**config.mk**
```make
export PLATFORM = ihp-sg13g2
export DESIGN_NAME = sop_sweep_ctrl_flat
export DESIGN_NICKNAME = d
export VERILOG_FILES = /design/src/rtl/sop_sweep_ctrl_pkg.sv /design/src/rtl/sop_sweep_ctrl_if.sv /design/src/rtl/sop_sweep_ctrl_vec_order.sv /design/src/rtl/sop_sweep_ctrl.sv /design/src/flat_wrapper.sv
export SDC_FILE = /design/constraint.sdc
export NUM_CORES = 1
export LEC_CHECK = 0
export ABC_CLOCK_PERIOD_IN_PS = 1400
export BUFFER_PORTS_ARGS = -buffer_cell sg13g2_buf_2
export CORE_AREA = 18 18 118 92
export DETAILED_ROUTE_END_ITERATION = 16
export DIE_AREA = 0 0 136 110
export PLACE_DENSITY = 0.83
export SETUP_SLACK_MARGIN = 0.02
export SYNTH_ARGS = -nofsm -noshare
export SYNTH_HDL_FRONTEND = slang
export SYNTH_SLANG_ARGS = --single-unit
```
**constraint.sdc**
```tcl
create_clock -name clk -period 1.4 [get_ports clk]
set_input_delay 0.14 -clock clk [delete_from_list [all_inputs] [get_ports clk]]
set_output_delay 0.14 -clock clk [all_outputs]
set_load 0.03 [all_outputs]
```
**src/rtl/sop_sweep_ctrl_pkg.sv**
```systemverilog
// Shared types and constants for the SoP sweep controller.
package sop_pkg;

  typedef enum logic [1:0] {
    IDLE  = 2'd0,
    DRIVE = 2'd1,
    DONE  = 2'd2
  } state_e;

  localparam int VEC_W = 4;
  localparam int TT_W  = 16;
  localparam int CNT_W = 5;

  // a'cd' + bc + abd' -> minterms {2,6,7,12,14,15}
  localparam logic [TT_W-1:0] EXPECTED_SOP = 16'hD0C4;

endpackage

```
**src/rtl/sop_sweep_ctrl_if.sv**
```systemverilog
// Handshake and result bundle between the sweep controller and its user.
interface sop_sweep_ctrl_if;
  import sop_pkg::*;

  logic             start;
  logic             abort;
  logic             s_in;
  logic [VEC_W-1:0] vec_out;
  logic             busy;
  logic             done;
  logic             pass;
  logic [TT_W-1:0]  truth_table;
  logic [CNT_W-1:0] mismatch_cnt;
  logic [VEC_W-1:0] first_fail;
  logic             fail_valid;

  modport slave (
    input  start, abort, s_in,
    output vec_out, busy, done, pass, truth_table, mismatch_cnt, first_fail, fail_valid
  );

  modport master (
    output start, abort, s_in,
    input  vec_out, busy, done, pass, truth_table, mismatch_cnt, first_fail, fail_valid
  );

endinterface

```
**src/rtl/sop_sweep_ctrl_vec_order.sv**
```systemverilog
// Step index -> stimulus vector mapping.
// SOP_SWEEP_GRAY_EN selects Gray-code order (one SoP input toggles per step);
// otherwise the step is presented directly in binary order.
module sop_vec_order
  import sop_pkg::*;
(
  input  logic [VEC_W-1:0] step,
  output logic [VEC_W-1:0] vec
);

`ifdef SOP_SWEEP_GRAY_EN
  assign vec = step ^ (step >> 1);
`else
  assign vec = step;
`endif

endmodule

```
**src/rtl/sop_sweep_ctrl.sv**
```systemverilog
// Self-check sequencer for a 4-input SoP block: sweeps all 16 input vectors,
// captures the truth table and compares it against EXPECTED.
// Optional macro SOP_SWEEP_GRAY_EN (in sop_vec_order) selects Gray sweep order.
//
// state | meaning
// IDLE  | waiting for start, results held, vec_out = 0
// DRIVE | presenting vectors; each step SETTLE+1 cycles, s_in sampled on last
// DONE  | one-cycle done pulse, pass latched from final mismatch count
module sop_sweep_ctrl
  import sop_pkg::*;
#(
  parameter int              SETTLE   = 1,
  parameter logic [TT_W-1:0] EXPECTED = EXPECTED_SOP
) (
  input logic             clk,
  input logic             reset,
  sop_sweep_ctrl_if.slave bus
);

  localparam int SET_W = (SETTLE > 0) ? $clog2(SETTLE + 1) : 1;
  localparam logic [SET_W-1:0] SETTLE_LD = SET_W'(SETTLE);

  state_e           state_q, state_d;
  logic [VEC_W-1:0] step_q, step_d;
  logic [VEC_W-1:0] vec_q, vec_nxt;
  logic [SET_W-1:0] settle_q;
  logic [TT_W-1:0]  tt_q;
  logic [CNT_W-1:0] cnt_q;
  logic [VEC_W-1:0] ff_q;
  logic             fv_q;
  logic             pass_q;
  logic             sample_now;
  logic             last_step;
  logic             miss;

  assign sample_now = (state_q == DRIVE) && !bus.abort && (settle_q == '0);
  assign last_step  = (step_q == VEC_W'(TT_W - 1));
  assign miss       = (bus.s_in != EXPECTED[vec_q]);

  // State register.
  always_ff @(posedge clk) begin
    if (reset) state_q <= IDLE;
    else       state_q <= state_d;
  end

  // Next-state logic; abort wins over the final sample.
  always_comb begin
    state_d = state_q;
    case (state_q)
      IDLE:    if (bus.start) state_d = DRIVE;
      DRIVE: begin
        if (bus.abort)                    state_d = IDLE;
        else if (sample_now && last_step) state_d = DONE;
      end
      DONE:    state_d = IDLE;
      default: state_d = IDLE;
    endcase
  end

  // Step index advances after each sample; the vector is mapped ahead so vec_out is registered.
  always_comb begin
    step_d = step_q;
    if (state_q == IDLE)               step_d = '0;
    else if (sample_now && !last_step) step_d = step_q + VEC_W'(1);
  end

  sop_vec_order u_order (
    .step (step_d),
    .vec  (vec_nxt)
  );

  // Sweep datapath: settle down-counter, capture, mismatch bookkeeping, pass latch.
  always_ff @(posedge clk) begin
    if (reset) begin
      step_q   <= '0;
      vec_q    <= '0;
      settle_q <= '0;
      tt_q     <= '0;
      cnt_q    <= '0;
      ff_q     <= '0;
      fv_q     <= 1'b0;
      pass_q   <= 1'b0;
    end else begin
      step_q <= step_d;
      vec_q  <= (state_d == DRIVE) ? vec_nxt : '0;
      case (state_q)
        IDLE: begin
          if (bus.start) begin
            tt_q     <= '0;
            cnt_q    <= '0;
            ff_q     <= '0;
            fv_q     <= 1'b0;
            pass_q   <= 1'b0;
            settle_q <= SETTLE_LD;
          end
        end
        DRIVE: begin
          if (bus.abort) begin
            pass_q <= 1'b0;
          end else if (settle_q != '0) begin
            settle_q <= settle_q - SET_W'(1);
          end else begin
            tt_q[vec_q] <= bus.s_in;
            settle_q    <= SETTLE_LD;
            if (miss) begin
              if (cnt_q != CNT_W'(TT_W)) cnt_q <= cnt_q + CNT_W'(1);
              if (!fv_q) begin
                ff_q <= vec_q;
                fv_q <= 1'b1;
              end
            end
          end
        end
        DONE:    pass_q <= (cnt_q == '0);
        default: ;
      endcase
    end
  end

  assign bus.vec_out      = vec_q;
  assign bus.busy         = (state_q == DRIVE);
  assign bus.done         = (state_q == DONE);
  assign bus.pass         = pass_q;
  assign bus.truth_table  = tt_q;
  assign bus.mismatch_cnt = cnt_q;
  assign bus.first_fail   = ff_q;
  assign bus.fail_valid   = fv_q;

endmodule

```
**src/flat_wrapper.sv**
```systemverilog
// flat-port wrapper written by rule: the top's interface ports become plain ports
module sop_sweep_ctrl_flat import sop_pkg::*;
#(
  parameter int              SETTLE   = 1,
  parameter logic [TT_W-1:0] EXPECTED = EXPECTED_SOP
)
  (clk, reset, bus_start, bus_abort, bus_s_in, bus_vec_out, bus_busy, bus_done, bus_pass, bus_truth_table, bus_mismatch_cnt, bus_first_fail, bus_fail_valid);
  sop_sweep_ctrl_if bus_i ();
  input logic clk;
  input logic reset;
  input wire logic [$bits(bus_i.start)-1:0] bus_start;
  input wire logic [$bits(bus_i.abort)-1:0] bus_abort;
  input wire logic [$bits(bus_i.s_in)-1:0] bus_s_in;
  output wire logic [$bits(bus_i.vec_out)-1:0] bus_vec_out;
  output wire logic [$bits(bus_i.busy)-1:0] bus_busy;
  output wire logic [$bits(bus_i.done)-1:0] bus_done;
  output wire logic [$bits(bus_i.pass)-1:0] bus_pass;
  output wire logic [$bits(bus_i.truth_table)-1:0] bus_truth_table;
  output wire logic [$bits(bus_i.mismatch_cnt)-1:0] bus_mismatch_cnt;
  output wire logic [$bits(bus_i.first_fail)-1:0] bus_first_fail;
  output wire logic [$bits(bus_i.fail_valid)-1:0] bus_fail_valid;
  assign bus_i.start = bus_start;
  assign bus_i.abort = bus_abort;
  assign bus_i.s_in = bus_s_in;
  assign bus_vec_out = bus_i.vec_out;
  assign bus_busy = bus_i.busy;
  assign bus_done = bus_i.done;
  assign bus_pass = bus_i.pass;
  assign bus_truth_table = bus_i.truth_table;
  assign bus_mismatch_cnt = bus_i.mismatch_cnt;
  assign bus_first_fail = bus_i.first_fail;
  assign bus_fail_valid = bus_i.fail_valid;
  sop_sweep_ctrl #(.SETTLE(SETTLE), .EXPECTED(EXPECTED)) u_core (.clk(clk), .reset(reset), .bus(bus_i));
endmodule
```
After elaboration in Yosys (flattened, before gate mapping)
Memory sizes are Yosys's and may differ from the RTL's. A register that Yosys moved wholly into a read port is not among the register bits.
Index checks and enable logic that the tools add are counted.
{"block": "classes", "n_addsub": 3, "multipliers": 0, "div_mod_pow": 0, "magnitude_cmp": 2, "n_eq_ne": 13, "shift": 0, "muxes": 38, "n_bitwise": 2, "reduce_logical": 18}
{"operator": "$mux 16", "n": 3}
{"operator": "$mux 4", "n": 8}
{"operator": "$pmux 16 s2", "n": 1}
{"operator": "$mux 5", "n": 5}
{"operator": "$bwmux 16", "n": 1}
{"operator": "$reduce_and 6->1", "n": 2}
{"operator": "$mux 1", "n": 10}
{"operator": "$ne 2x2->1 const B", "n": 5}
{"operator": "$pmux 5 s2", "n": 1}
{"operator": "$pmux 4 s2", "n": 1}
{"operator": "$mux 2", "n": 3}
{"operator": "$reduce_and 3->1", "n": 2}
{"operator": "$add 5x1->5 const B", "n": 1}
{"operator": "$logic_and 1x1->1", "n": 5}
{"operator": "$logic_not 5->1", "n": 1}
{"operator": "$lt 4x5->1 const B", "n": 1}
{"operator": "$ne 5x5->1 const B", "n": 1}
{"operator": "$reduce_and 5->1", "n": 1}
{"operator": "$add 4x1->4 const B", "n": 1}
{"operator": "$demux 1 s4", "n": 1}
{"operator": "$eq 2x1->1 const B", "n": 2}
{"operator": "$eq 4x4->1 const B", "n": 1}
{"operator": "$ge 4x1->1 const B", "n": 1}
{"operator": "$ne 2x1->1 const B", "n": 2}
{"operator": "13 further kinds", "n": 16}
{"block": "totals", "regBits": 38, "latch_bits": 0, "ramBits": 0, "rom_bits": 16, "input_bits": 5, "out_inout_bits": 33, "elab_cells": 86, "memories": 1}
{"memory": "(no name shown)", "depth": 16, "word_bits": 1, "rd": 1, "rd_clocked_by_memory_dff": 1, "write_ports": 0, "line": "sop_sweep_ctrl.sv:38", "rtl": "assign miss = (bus.s_in != EXPECTED[vec_q]);"}

Depth between registers and ports, before layout
Gate-level depths: netlist of run 1.
{"block": "logic_depth", "depth_word": 11, "depth_mapped": 7, "ltp_nobuf": 6}

By module
From an unflattened synthesis of run 1, not the netlist that was laid out.
{"block": "hier_totals", "cells_unflattened": 261, "area_unflattened_um2": 4069.5}
{"module": "sop_sweep_ctrl", "instances": 1, "cells_each": 257, "area_per_inst_um2": 4040.5, "seq_area_each_um2": 1910.6}
{"module": "sop_vec_order", "instances": 1, "cells_each": 4, "area_per_inst_um2": 29.0, "seq_area_each_um2": 0.0}

Worst setup path after synthesis of run 1
No wires, ideal clock.
{"block": "synth_path", "path_kind": "reg2reg", "startpoint": "register u_core.state_q[1]", "endpoint": "register u_core.cnt_q[2], in the netlist u_core.bus.mismatch_cnt[2]", "setup_ns": 0.139, "arrival_ns": 0.972, "t_required_ns": 1.261, "setup_slack_ns": 0.289, "stages_incl_launch_ff": 8, "path_buffers": 1, "synth_period_minus_slack_ns": 1.111, "cell_sequence": "dfrbpq_1 nand2b_2 inv_4 and2_1 buf_8 and2_1 nand3_1 a221oi_1"}
{"block": "synth_via", "elab_chain_len": 3, "word_cells_on_any_way": 10, "classes_between": "6 x eq/ne; 1 x mux; 3 x reduce/logical"}
{"element": "start: declaration", "line": "sop_sweep_ctrl.sv:23", "rtl": "state_e state_q, state_d;"}
{"element": "start signal: assignment", "line": "sop_sweep_ctrl.sv:43", "rtl": "else state_q <= state_d;"}
{"element": "$eq 2x1->1 (*)"}
{"element": "via bus_busy", "line": "flat_wrapper.sv:15", "rtl": "output wire logic [$bits(bus_i.busy)-1:0] bus_busy;"}
{"element": "$ne 2x2->1 (no source line), or another cell as far along"}
{"element": "$reduce_and 6->1 (no source line)"}
{"element": "end signal: assignment", "line": "sop_sweep_ctrl.sv:106", "rtl": "if (cnt_q != CNT_W'(TT_W)) cnt_q <= cnt_q + CNT_W'(1);"}
{"element": "end: declaration", "line": "sop_sweep_ctrl.sv:28", "rtl": "logic [CNT_W-1:0] cnt_q;"}
Mark *: on every way through the listed nets, which the timed path passes. The rest lies on a longest branch.
A chain may end at the register's enable or synchronous reset.

==> results of run 1 <==
==> cell usage after synthesis (all sizes together), types with 5 or more instances <==
cell type   n  area share (%)
a21oi      13             3.1
a221oi      7             2.6
and2       31             7.3
buf         9             2.6
dfrbpq     39              50
inv        12             1.9
mux2       19             9.0
nand2       7             1.3
nand2b      5             1.3
nand3      16             3.8
nand4       5             1.4
nor2       15             2.9
nor2b       5             1.2
nor3        8             1.9
o21ai      11             2.6
==> metal layers <==
metal | up-vias | wire length (um) | global-route usage (%)
Metal1 | 958 | - | -
Metal2 | 799 | 3710 | 16.6
Metal5 | - | 0 | 0
Metal3 | 32 | 3210 | 11.1
Metal4 | 0 | 121 | 0
==> worst register-to-register path: stages, from the launching register on <==
cell	delay, ps
dfrbpq_1	220
nand2b_2	220
inv_4	60
and2_1	160
buf_1	160
a21oi_1	90
a22oi_1	110
a221oi_1	100
==> flip-flops by register name, indices dropped and copies added, names as in the netlist, named ones only <==
signal	flops
u_core.bus.mismatch_cnt	5
u_core.bus.truth_table	16
u_core.bus.fail_valid	1
u_core.bus.vec_out	4
u_core.step_q	4
u_core.bus.pass	1
u_core.state_q	2
u_core.bus.first_fail	4
u_core.settle_q	1
==> cell families (layout without fill, tap and decap cells) <==
group | after synthesis | in the layout | synth area share [%]
flops | 39 | 39 | 49.8
xor+xnor | 5 | 5 | 1.89
compound gates | 35 | 35 | 9.55
simple gates | 104 | 104 | 25.1
other cells | 1 | 39 | 0.189
mux | 19 | 19 | 8.98
buf+inv | 21 | 73 | 4.54
==> worst max path at each step <==
stage,start,to,cells past startpoint
floorplan,u_core.state_q[1],u_core.bus.mismatch_cnt[2],7
global placement,u_core.settle_q,u_core.bus.truth_table[13],6
detailed placement,u_core.settle_q,u_core.bus.truth_table[13],6
CTS,u_core.settle_q,u_core.bus.truth_table[13],6
global route,u_core.state_q[1],flip-flop,7
finish,u_core.state_q[1],flip-flop,7
==> what timing repair did <==
action                                  in CTS  in global routing
endpoints found under the hold margin        0                  0
resized for setup                            0                  1
endpoints found under the setup margin       0                  2
==> cell type report <==
class,count,area (sq um)
Fill cell,367,2540
Sequential cell,39,1910
Multi-Input combinational cell,163,1750
Timing Repair Buffer,51,446
Tie cell,39,283
Clock buffer,9,131
Inverter,12,72.6
Clock inverter,1,5.44
==> report_power, final <==
part | switching (mW) | internal [mW] | total [mW]
registers | 0.00648 | 1.51 | 1.52
clock network | 0.241 | 0.237 | 0.478
logic | 0.0814 | 0.0422 | 0.124
==> metrics.yaml, run 1 <==
die-area_sq_um: 15000
clk-insertion-delay-late_ps: 230
path_class: "flip-flop to flip-flop"
vias: 1789
drt_iter0_drc: 116
clock_path_buffers: 2
drc: 0
setup_violations: 0
path_cells: "nand2b_2 > inv_4 > and2_1 > buf_1 > a21oi_1 > a22oi_1 > a221oi_1"
finalNonFillerCells: 314
min_path_cells: 2
wl_per_cell_um: 22.4
hold_class: "primary input to flip-flop"
design_area_sq_um: 4600
place_ws_ps: 169
timing.final.ws_setup_ps: 163
drt_wl_total_um: 7040
rsz0062_at_grt: "no"
slowest_stage: "dfrbpq_1"
critPathMaxStageDelay_ps: 220
antenna_found_initial: 0
drt-pass1-iter-count: 4
synth_area_per_cell_sq_um: 17.1
ios: 38
p_leak_nw: 179
synth_area_sq_um: 3840
initial_utilization_pct: 53.8
clk_pin_slew_ps: 40
p_total_mw: 2.12
min_from: "reset"
grt_pass1_wl_um: 11300
regToRegSetupSlack_ps: 160
io_buffer_count: 37
finalSetupTns_ps: 0
post-cts-setup-buffer-count: 0
status: "complete, no violations"
layout-drive-gt1-share_pct: 17.5
yosysWarnings: 1
finalCritPeriodShare_pct: 88.4
crit_family: "simple AND/OR/NAND/NOR gates"
ant_nets: 0
avgViaCountPerCell: 5.70
hold_buffers: 0
core_area_sq_um: 7140
placed_cell_area_sq_um: 4460
drv_fanout: 0
cts_made_buffers: 9
worstReg2RegStart: "u_core.state_q[1]"
relSlewSlack_pct: 87.5
synth-seq-cells: 39
min_to: "u_core.state_q[1]"
dieHeight_um: 110
report.final.hold_viol_count: 0
grt_pass1_vias: 1811
cts_tree: "done"
yosys.cell_types.count: 34
critPathBufInv: 2
area_growth_syn_to_layout_pct: 19.8
power-per-cell-area_nw_per_um2: 462
worstPathArrival_ps: 1330
crit_path_start_kind: "flip-flop"
cts_htree_levels: 3
grt_start_max_net_pins: 9
hold_ws_ps: 67.5
peakVddDrop_v: 0.00385
final_cell_mix: "39 x dfrbpq_1, 39 x tiehi, 38 x buf_2"
taps: 0
diodes: 0
grt_overflow_total: 0
synthFlopType: "dfrbpq_1"
fmax_mhz: 808
die_w_um: 136
clock-sinks: 39
required_ps: 1500
period_needed_ps: 1240
gp_congestion: 0.466
critical_path.max_fanout: 8
final_core_util_pct: 64.4
grt_util_all_layers_pct: 6.80
dp_cells: 304
row_count: 19
maxSlewViolCount: 0
postSynthCellCount: 224
cp-end-kind: "flip-flop"
num-nets-final: 320
cap_violations: 0
r2r_cells: 7
tightest_slew_ps: 313
skew_ps: 4.10
yosysSeqAreaShare_pct: 49.8
place_hpwl_um: 5580
cts-root-buf: "buf_4"
(Power assumes the default switching activity.)
==> run 2, diff against run 1 <==
--- a/config.mk
+++ b/config.mk
@@ -7,9 +7,10 @@
 export LEC_CHECK = 0
 export ABC_CLOCK_PERIOD_IN_PS = 1400
 export BUFFER_PORTS_ARGS = -buffer_cell sg13g2_buf_2
-export CORE_AREA = 18 18 118 92
+export CORE_AREA = 20 20 120 94
 export DETAILED_ROUTE_END_ITERATION = 16
-export DIE_AREA = 0 0 136 110
+export DIE_AREA = 0 0 140 114
+export HOLD_SLACK_MARGIN = 0.08
 export PLACE_DENSITY = 0.83
 export SETUP_SLACK_MARGIN = 0.02
 export SYNTH_ARGS = -nofsm -noshare
==> metrics.yaml, run 2 (same netlist as run 1, synthesis figures left out) <==
status: "complete, no violations"  # unchanged
p_total_mw: 2.13  # was 2.12 mW
tightest_slew_ps: 287  # was 313 ps
critical_path.max_fanout: 8  # unchanged
diodes: 0  # unchanged
wl_metal4_um: 165  # was 121 um
switching_share_pct: 15.7  # was 15.5%
worstReg2RegStart: "u_core.settle_q"  # was u_core.state_q[1]
drt_iter0_drc: 130  # was 116
required_ps: 1500  # about the same
clock_path_buffers: 2  # unchanged
clock-sinks: 39  # unchanged
largest_reg_flops: 16  # unchanged
avgViaCountPerCell: 5.61  # was 5.70
antenna_found_initial: 0  # unchanged
peakVddDrop_v: 0.00554  # was 0.00385 V
cap_violations: 0  # unchanged
cts-root-buf: "buf_4"  # unchanged
crit_path_start_kind: "flip-flop"  # unchanged
r2r_cells: 6  # was 7
layout-drive-gt1-share_pct: 16.8  # was 17.5%
fmax_mhz: 791  # was 808 MHz
grt_overflow_total: 0  # unchanged
ios: 38  # unchanged
cts_htree_levels: 3  # unchanged
grt_start_max_net_pins: 9  # unchanged
dieHeight_um: 114  # was 110 um
taps: 0  # unchanged
finalCritPeriodShare_pct: 90.3  # was 88.4%
cts_tree: "done"  # unchanged
initial_utilization_pct: 56.5  # was 53.8%
dp_cells: 305  # was 304
final_cell_mix: "39 x dfrbpq_1, 39 x tiehi, 38 x buf_2"  # unchanged
r2r-end: "u_core.bus.truth_table[0]"
die_w_um: 140  # was 136 um
core_area_sq_um: 6790  # was 7140 sq um
grt_pass1_wl_um: 10900  # was 11,300 um
drv_fanout: 0  # unchanged
post-cts-setup-buffer-count: 0  # unchanged
row_count: 18  # was 19
min_from: "bus_s_in"  # was reset
p_seq_share_pct: 71.4  # was 71.6%
cts_made_buffers: 9  # unchanged
grt_util_all_layers_pct: 6.19  # was 6.80%
rsz0062_at_grt: "no"  # unchanged
ant_nets: 0  # unchanged
regToRegSetupSlack_ps: 140  # was 160 ps
setup_violations: 0  # unchanged
grt_pass1_vias: 1801  # was 1,811
power_frac_clock_pct: 22.9  # was 22.5%
drt-pass1-iter-count: 4  # unchanged
fill_cells: 345  # was 367
finalNonFillerCells: 316  # was 314
report.final.hold_viol_count: 0  # unchanged
clk-insertion-delay-late_ps: 230  # about the same
vias: 1773  # was 1,789
p_sw_mw: 0.335  # was 0.329 mW
num-nets-final: 322  # was 320
skew_ps: 5.60  # was 4.10 ps
clk_pin_slew_ps: 40  # about the same
min_to: "u_core.bus.truth_table[7]"  # was u_core.state_q[1]
drc: 0  # unchanged
internal-power_mw: 1.79  # about the same
hold_class: "primary input to flip-flop"  # unchanged
combPwrFrac_pct: 5.7  # was 5.8%
place_hpwl_um: 5510  # was 5580 um
finalSetupTns_ps: 0  # unchanged
power-per-cell-area_nw_per_um2: 462  # about the same
relSlewSlack_pct: 88.6  # was 87.5%
maxSlewViolCount: 0  # unchanged
area_growth_syn_to_layout_pct: 20.1  # was 19.8%
die-area_sq_um: 16000  # was 15,000 sq um
worstPathArrival_ps: 1370  # was 1330 ps
path_class: "flip-flop to flip-flop"  # unchanged
cts.repair.resized: 0  # unchanged
wl_metal3_um: 3130  # was 3210 um
wl_metal2_um: 3660  # was 3710 um
drt_wl_total_um: 6960  # was 7040 um
p_leak_nw: 157  # was 179 nW
period_needed_ps: 1260  # was 1240 ps
wl_per_cell_um: 22.0  # was 22.4 um
min_path_cells: 3  # was 2
io_buffer_count: 37  # unchanged
cp-end-kind: "flip-flop"  # unchanged
gp_congestion: 0.489  # was 0.466
run 2: layer usage:
layer / up-vias / global-route usage, % / share of wire (%)
Metal5: - / 0 / 0
Metal4: 0 / 0.0608 / 2.4
Metal3: 45 / 9.60 / 45
Metal2: 769 / 16.1 / 53
Metal1: 959 / - / -
run 2: worst max-delay path, stage by stage (launching register included):
cell      delay (ps)
dfrbpq_1         210
nor2_2           120
mux2_1           150
and2_1           190
buf_1            180
nand3_1          120
mux2_1           170
run 2: how the worst max path moves through the flow:
stage | startpoint | endpoint | slack [ps] | depth (start not counted)
CTS | u_core.settle_q | u_core.bus.truth_table[0] | 140 | 6
finish | u_core.settle_q | u_core.bus.truth_table[0] | 140 | 6
global placement | bus_abort | u_core.bus.truth_table[0] | 210 | 7
floorplan | u_core.state_q[1] | u_core.bus.mismatch_cnt[2] | 290 | 7
global route | u_core.settle_q | u_core.bus.truth_table[0] | 70 | 6
detailed placement | bus_abort | u_core.bus.truth_table[0] | 160 | 7
run 2: power groups by stage:
| stage | sequential [mW] | clock [mW] | combinational, mW |
|---|---|---|---|
| 2_1_floorplan | 1.54 | 0 | 0.0895 |
| 3_3_place_gp | 1.54 | 0 | 0.115 |
| 3_5_place_dp | 1.54 | 0 | 0.117 |
| 4_1_cts | 1.52 | 0.503 | 0.119 |
| 5_1_grt | 1.52 | 0.541 | 0.136 |
| 6_report | 1.52 | 0.487 | 0.122 |
run 2: final cells by class:
cell class	instances	area [sq um]	share of cell area, %
Multi-Input combinational cell	163	1750	37.9
Inverter	12	72.6	1.57
Sequential cell	39	1910	41.4
Tie cell	39	283	6.14
Clock buffer	9	131	2.83
Timing Repair Buffer	53	463	10.0
Clock inverter	1	5.44	0.118
run 2: stage by stage:
step / utilization [%] / worst slack (ps) / hold slack [ps] / area, sq um
after CTS: 67.9 / 142 / 112 / 4610
final: 67.9 / 136 / 127 / 4610
after floorplan: - / 289 / 256 / 4110
after global placement: 65.6 / 210 / 302 / 4460
after global routing: 67.9 / 65.3 / 118 / 4610
after detailed placement: 65.6 / 158 / 306 / 4460
run 2: repair_timing:
item,in CTS,in global routing
hold buffers,1,0
setup endpoints to repair,0,0
endpoints found under the hold margin,2,0
==> run 3, diff against run 2 <==
--- a/config.mk
+++ b/config.mk
@@ -10,9 +10,11 @@
 export CORE_AREA = 20 20 120 94
 export DETAILED_ROUTE_END_ITERATION = 16
 export DIE_AREA = 0 0 140 114
+export GPL_ROUTABILITY_DRIVEN = 1
 export HOLD_SLACK_MARGIN = 0.08
-export PLACE_DENSITY = 0.83
+export PLACE_DENSITY = 0.79
 export SETUP_SLACK_MARGIN = 0.02
 export SYNTH_ARGS = -nofsm -noshare
 export SYNTH_HDL_FRONTEND = slang
 export SYNTH_SLANG_ARGS = --single-unit
+export TNS_END_PERCENT = 10
==> metrics.yaml, run 3 (same netlist as run 1, synthesis figures left out) <==
place_hpwl_um: 5290  # was 5510 um
vias: 1731  # was 1,773
antenna_found_initial: 0  # unchanged
cap_violations: 0  # unchanged
worstPathArrival_ps: 1340  # was 1370 ps
final_core_util_pct: 67.8  # was 67.9%
worstReg2RegStart: "u_core.settle_q"  # unchanged
status: "complete, no violations"  # unchanged
drt_wl_total_um: 6680  # was 6960 um
skew_ps: 10.1  # was 5.60 ps
finalCritPeriodShare_pct: 88.2  # was 90.3%
ant_nets: 0  # unchanged
power-per-cell-area_nw_per_um2: 462  # about the same
hold_class: "primary input to flip-flop"  # unchanged
clk_pin_slew_ps: 50  # was 40 ps
tightest_slew_ps: 264  # was 287 ps
relSlewSlack_pct: 89.5  # was 88.6%
fmax_mhz: 810  # was 791 MHz
grt_util_all_layers_pct: 6.16  # was 6.19%
drv_fanout: 0  # unchanged
r2r-end: "u_core.bus.truth_table[5]"  # was u_core.bus.truth_table[0]
required_ps: 1510  # was 1500 ps
rsz0062_at_grt: "no"  # unchanged
grt_overflow_total: 0  # unchanged
drt-pass1-iter-count: 4  # unchanged
final_cell_mix: "39 x dfrbpq_1, 39 x tiehi, 38 x buf_2"  # unchanged
cts_htree_levels: 3  # unchanged
min_from: "bus_s_in"  # unchanged
cts_tree: "done"  # unchanged
drt_iter0_drc: 84  # was 130
critical_path.max_fanout: 8  # unchanged
clock_path_buffers: 2  # unchanged
ios: 38  # unchanged
p_leak_nw: 154  # was 157 nW
dieHeight_um: 114  # unchanged
grt_pass1_wl_um: 10800  # was 10,900 um
maxSlewViolCount: 0  # unchanged
timing.final.ws_setup_ps: 165  # was 136 ps
min_path_cells: 3  # unchanged
row_count: 18  # unchanged
cts-root-buf: "buf_4"  # unchanged
largest_reg_flops: 16  # unchanged
finalNonFillerCells: 315  # was 316
regArea_sq_um: 1910  # unchanged
cts_made_buffers: 9  # unchanged
fill_cells: 356  # was 345
die-area_sq_um: 16000  # unchanged
period_needed_ps: 1230  # was 1260 ps
initial_utilization_pct: 56.5  # unchanged
num-nets-final: 321  # was 322
grt_start_max_net_pins: 9  # unchanged
core_area_sq_um: 6790  # unchanged
report.final.hold_viol_count: 0  # unchanged
dp_cells: 304  # was 305
cts.repair.resized: 0  # unchanged
finalSetupTns_ps: 0  # unchanged
p_total_mw: 2.13  # about the same
peakVddDrop_v: 0.00464  # was 0.00554 V
layout-drive-gt1-share_pct: 16.8  # about the same
avgViaCountPerCell: 5.50  # was 5.61
crit_path_start_kind: "flip-flop"  # unchanged
r2r_cells: 6  # unchanged
path_class: "flip-flop to flip-flop"  # unchanged
clock-sinks: 39  # unchanged
regToRegSetupSlack_ps: 170  # was 140 ps
io_buffer_count: 37  # unchanged
setup_violations: 0  # unchanged
multi_input_area_sq_um: 1750  # unchanged
diodes: 0  # unchanged
cp-end-kind: "flip-flop"  # unchanged
min_to: "u_core.bus.truth_table[7]"  # unchanged
gp_congestion: 0.489  # about the same
taps: 0  # unchanged
area_growth_syn_to_layout_pct: 20.0  # was 20.1%
place_ws_ps: 181  # was 158 ps
drc: 0  # unchanged
die_w_um: 140  # unchanged
clk-insertion-delay-late_ps: 230  # about the same
wl_per_cell_um: 21.2  # was 22.0 um
grt_pass1_vias: 1831  # was 1,801
[run 3: changes by cell type in the layout (fill, tap and decap cells not counted)]
cell | previous run | this run
buf_1 | 14 | 13
[run 3: power breakdown]
part / internal, mW / switching (mW)
Sequential: 1.51 / 0.00611
Combinational: 0.0419 / 0.0785
Clock: 0.237 / 0.248
[run 3: stage by stage]
step	hold WS, ps	area [sq um]
2_1_floorplan	256	4110
4_1_cts	108	4600
5_1_grt	117	4600
3_3_place_gp	302	4450
6_report	120	4600
3_5_place_dp	300	4450
[run 3: worst max path at each step]
stage	start	endpoint	slack (ps)	depth (start not counted)
floorplan	u_core.state_q[1]	u_core.bus.mismatch_cnt[2]	290	7
global placement	bus_abort	u_core.bus.truth_table[5]	180	7
detailed placement	bus_s_in	u_core.bus.first_fail[3]	180	6
CTS	u_core.settle_q	u_core.bus.truth_table[5]	170	6
global route	u_core.settle_q	u_core.bus.truth_table[5]	80	6
finish	u_core.settle_q	u_core.bus.truth_table[5]	170	6
[run 3: what timing repair did]
action | in CTS | in global routing
hold endpoints to repair | 1 | 0
setup buffers | 0 | 0
hold buffers | 1 | 0
[run 3: area by class of cell]
| type | count | share of cell area, % |
|---|---|---|
| Timing Repair Buffer | 52 | 9.89 |
| Clock buffer | 9 | 2.84 |
| Inverter | 12 | 1.58 |
| Multi-Input combinational cell | 163 | 37.9 |
| Clock inverter | 1 | 0.118 |
| Tie cell | 39 | 6.15 |
| Sequential cell | 39 | 41.5 |
[run 3: worst max-delay path, stage by stage, from the launching register on]
cell and delay (ps):
dfrbpq_1 210, nor2_2 130, mux2_1 160, and2_1 190, buf_1 150, nand3_1 120
mux2_1 170
[run 3: per-layer routing]
metal	global-route usage [%]	part of all wire, %	wire length (um)	up-vias
Metal1	-	-	-	959
Metal2	14.8	51	3410	751
Metal3	10.4	48	3180	21
Metal4	0	1.3	87	0
Metal5	0	0	0	-
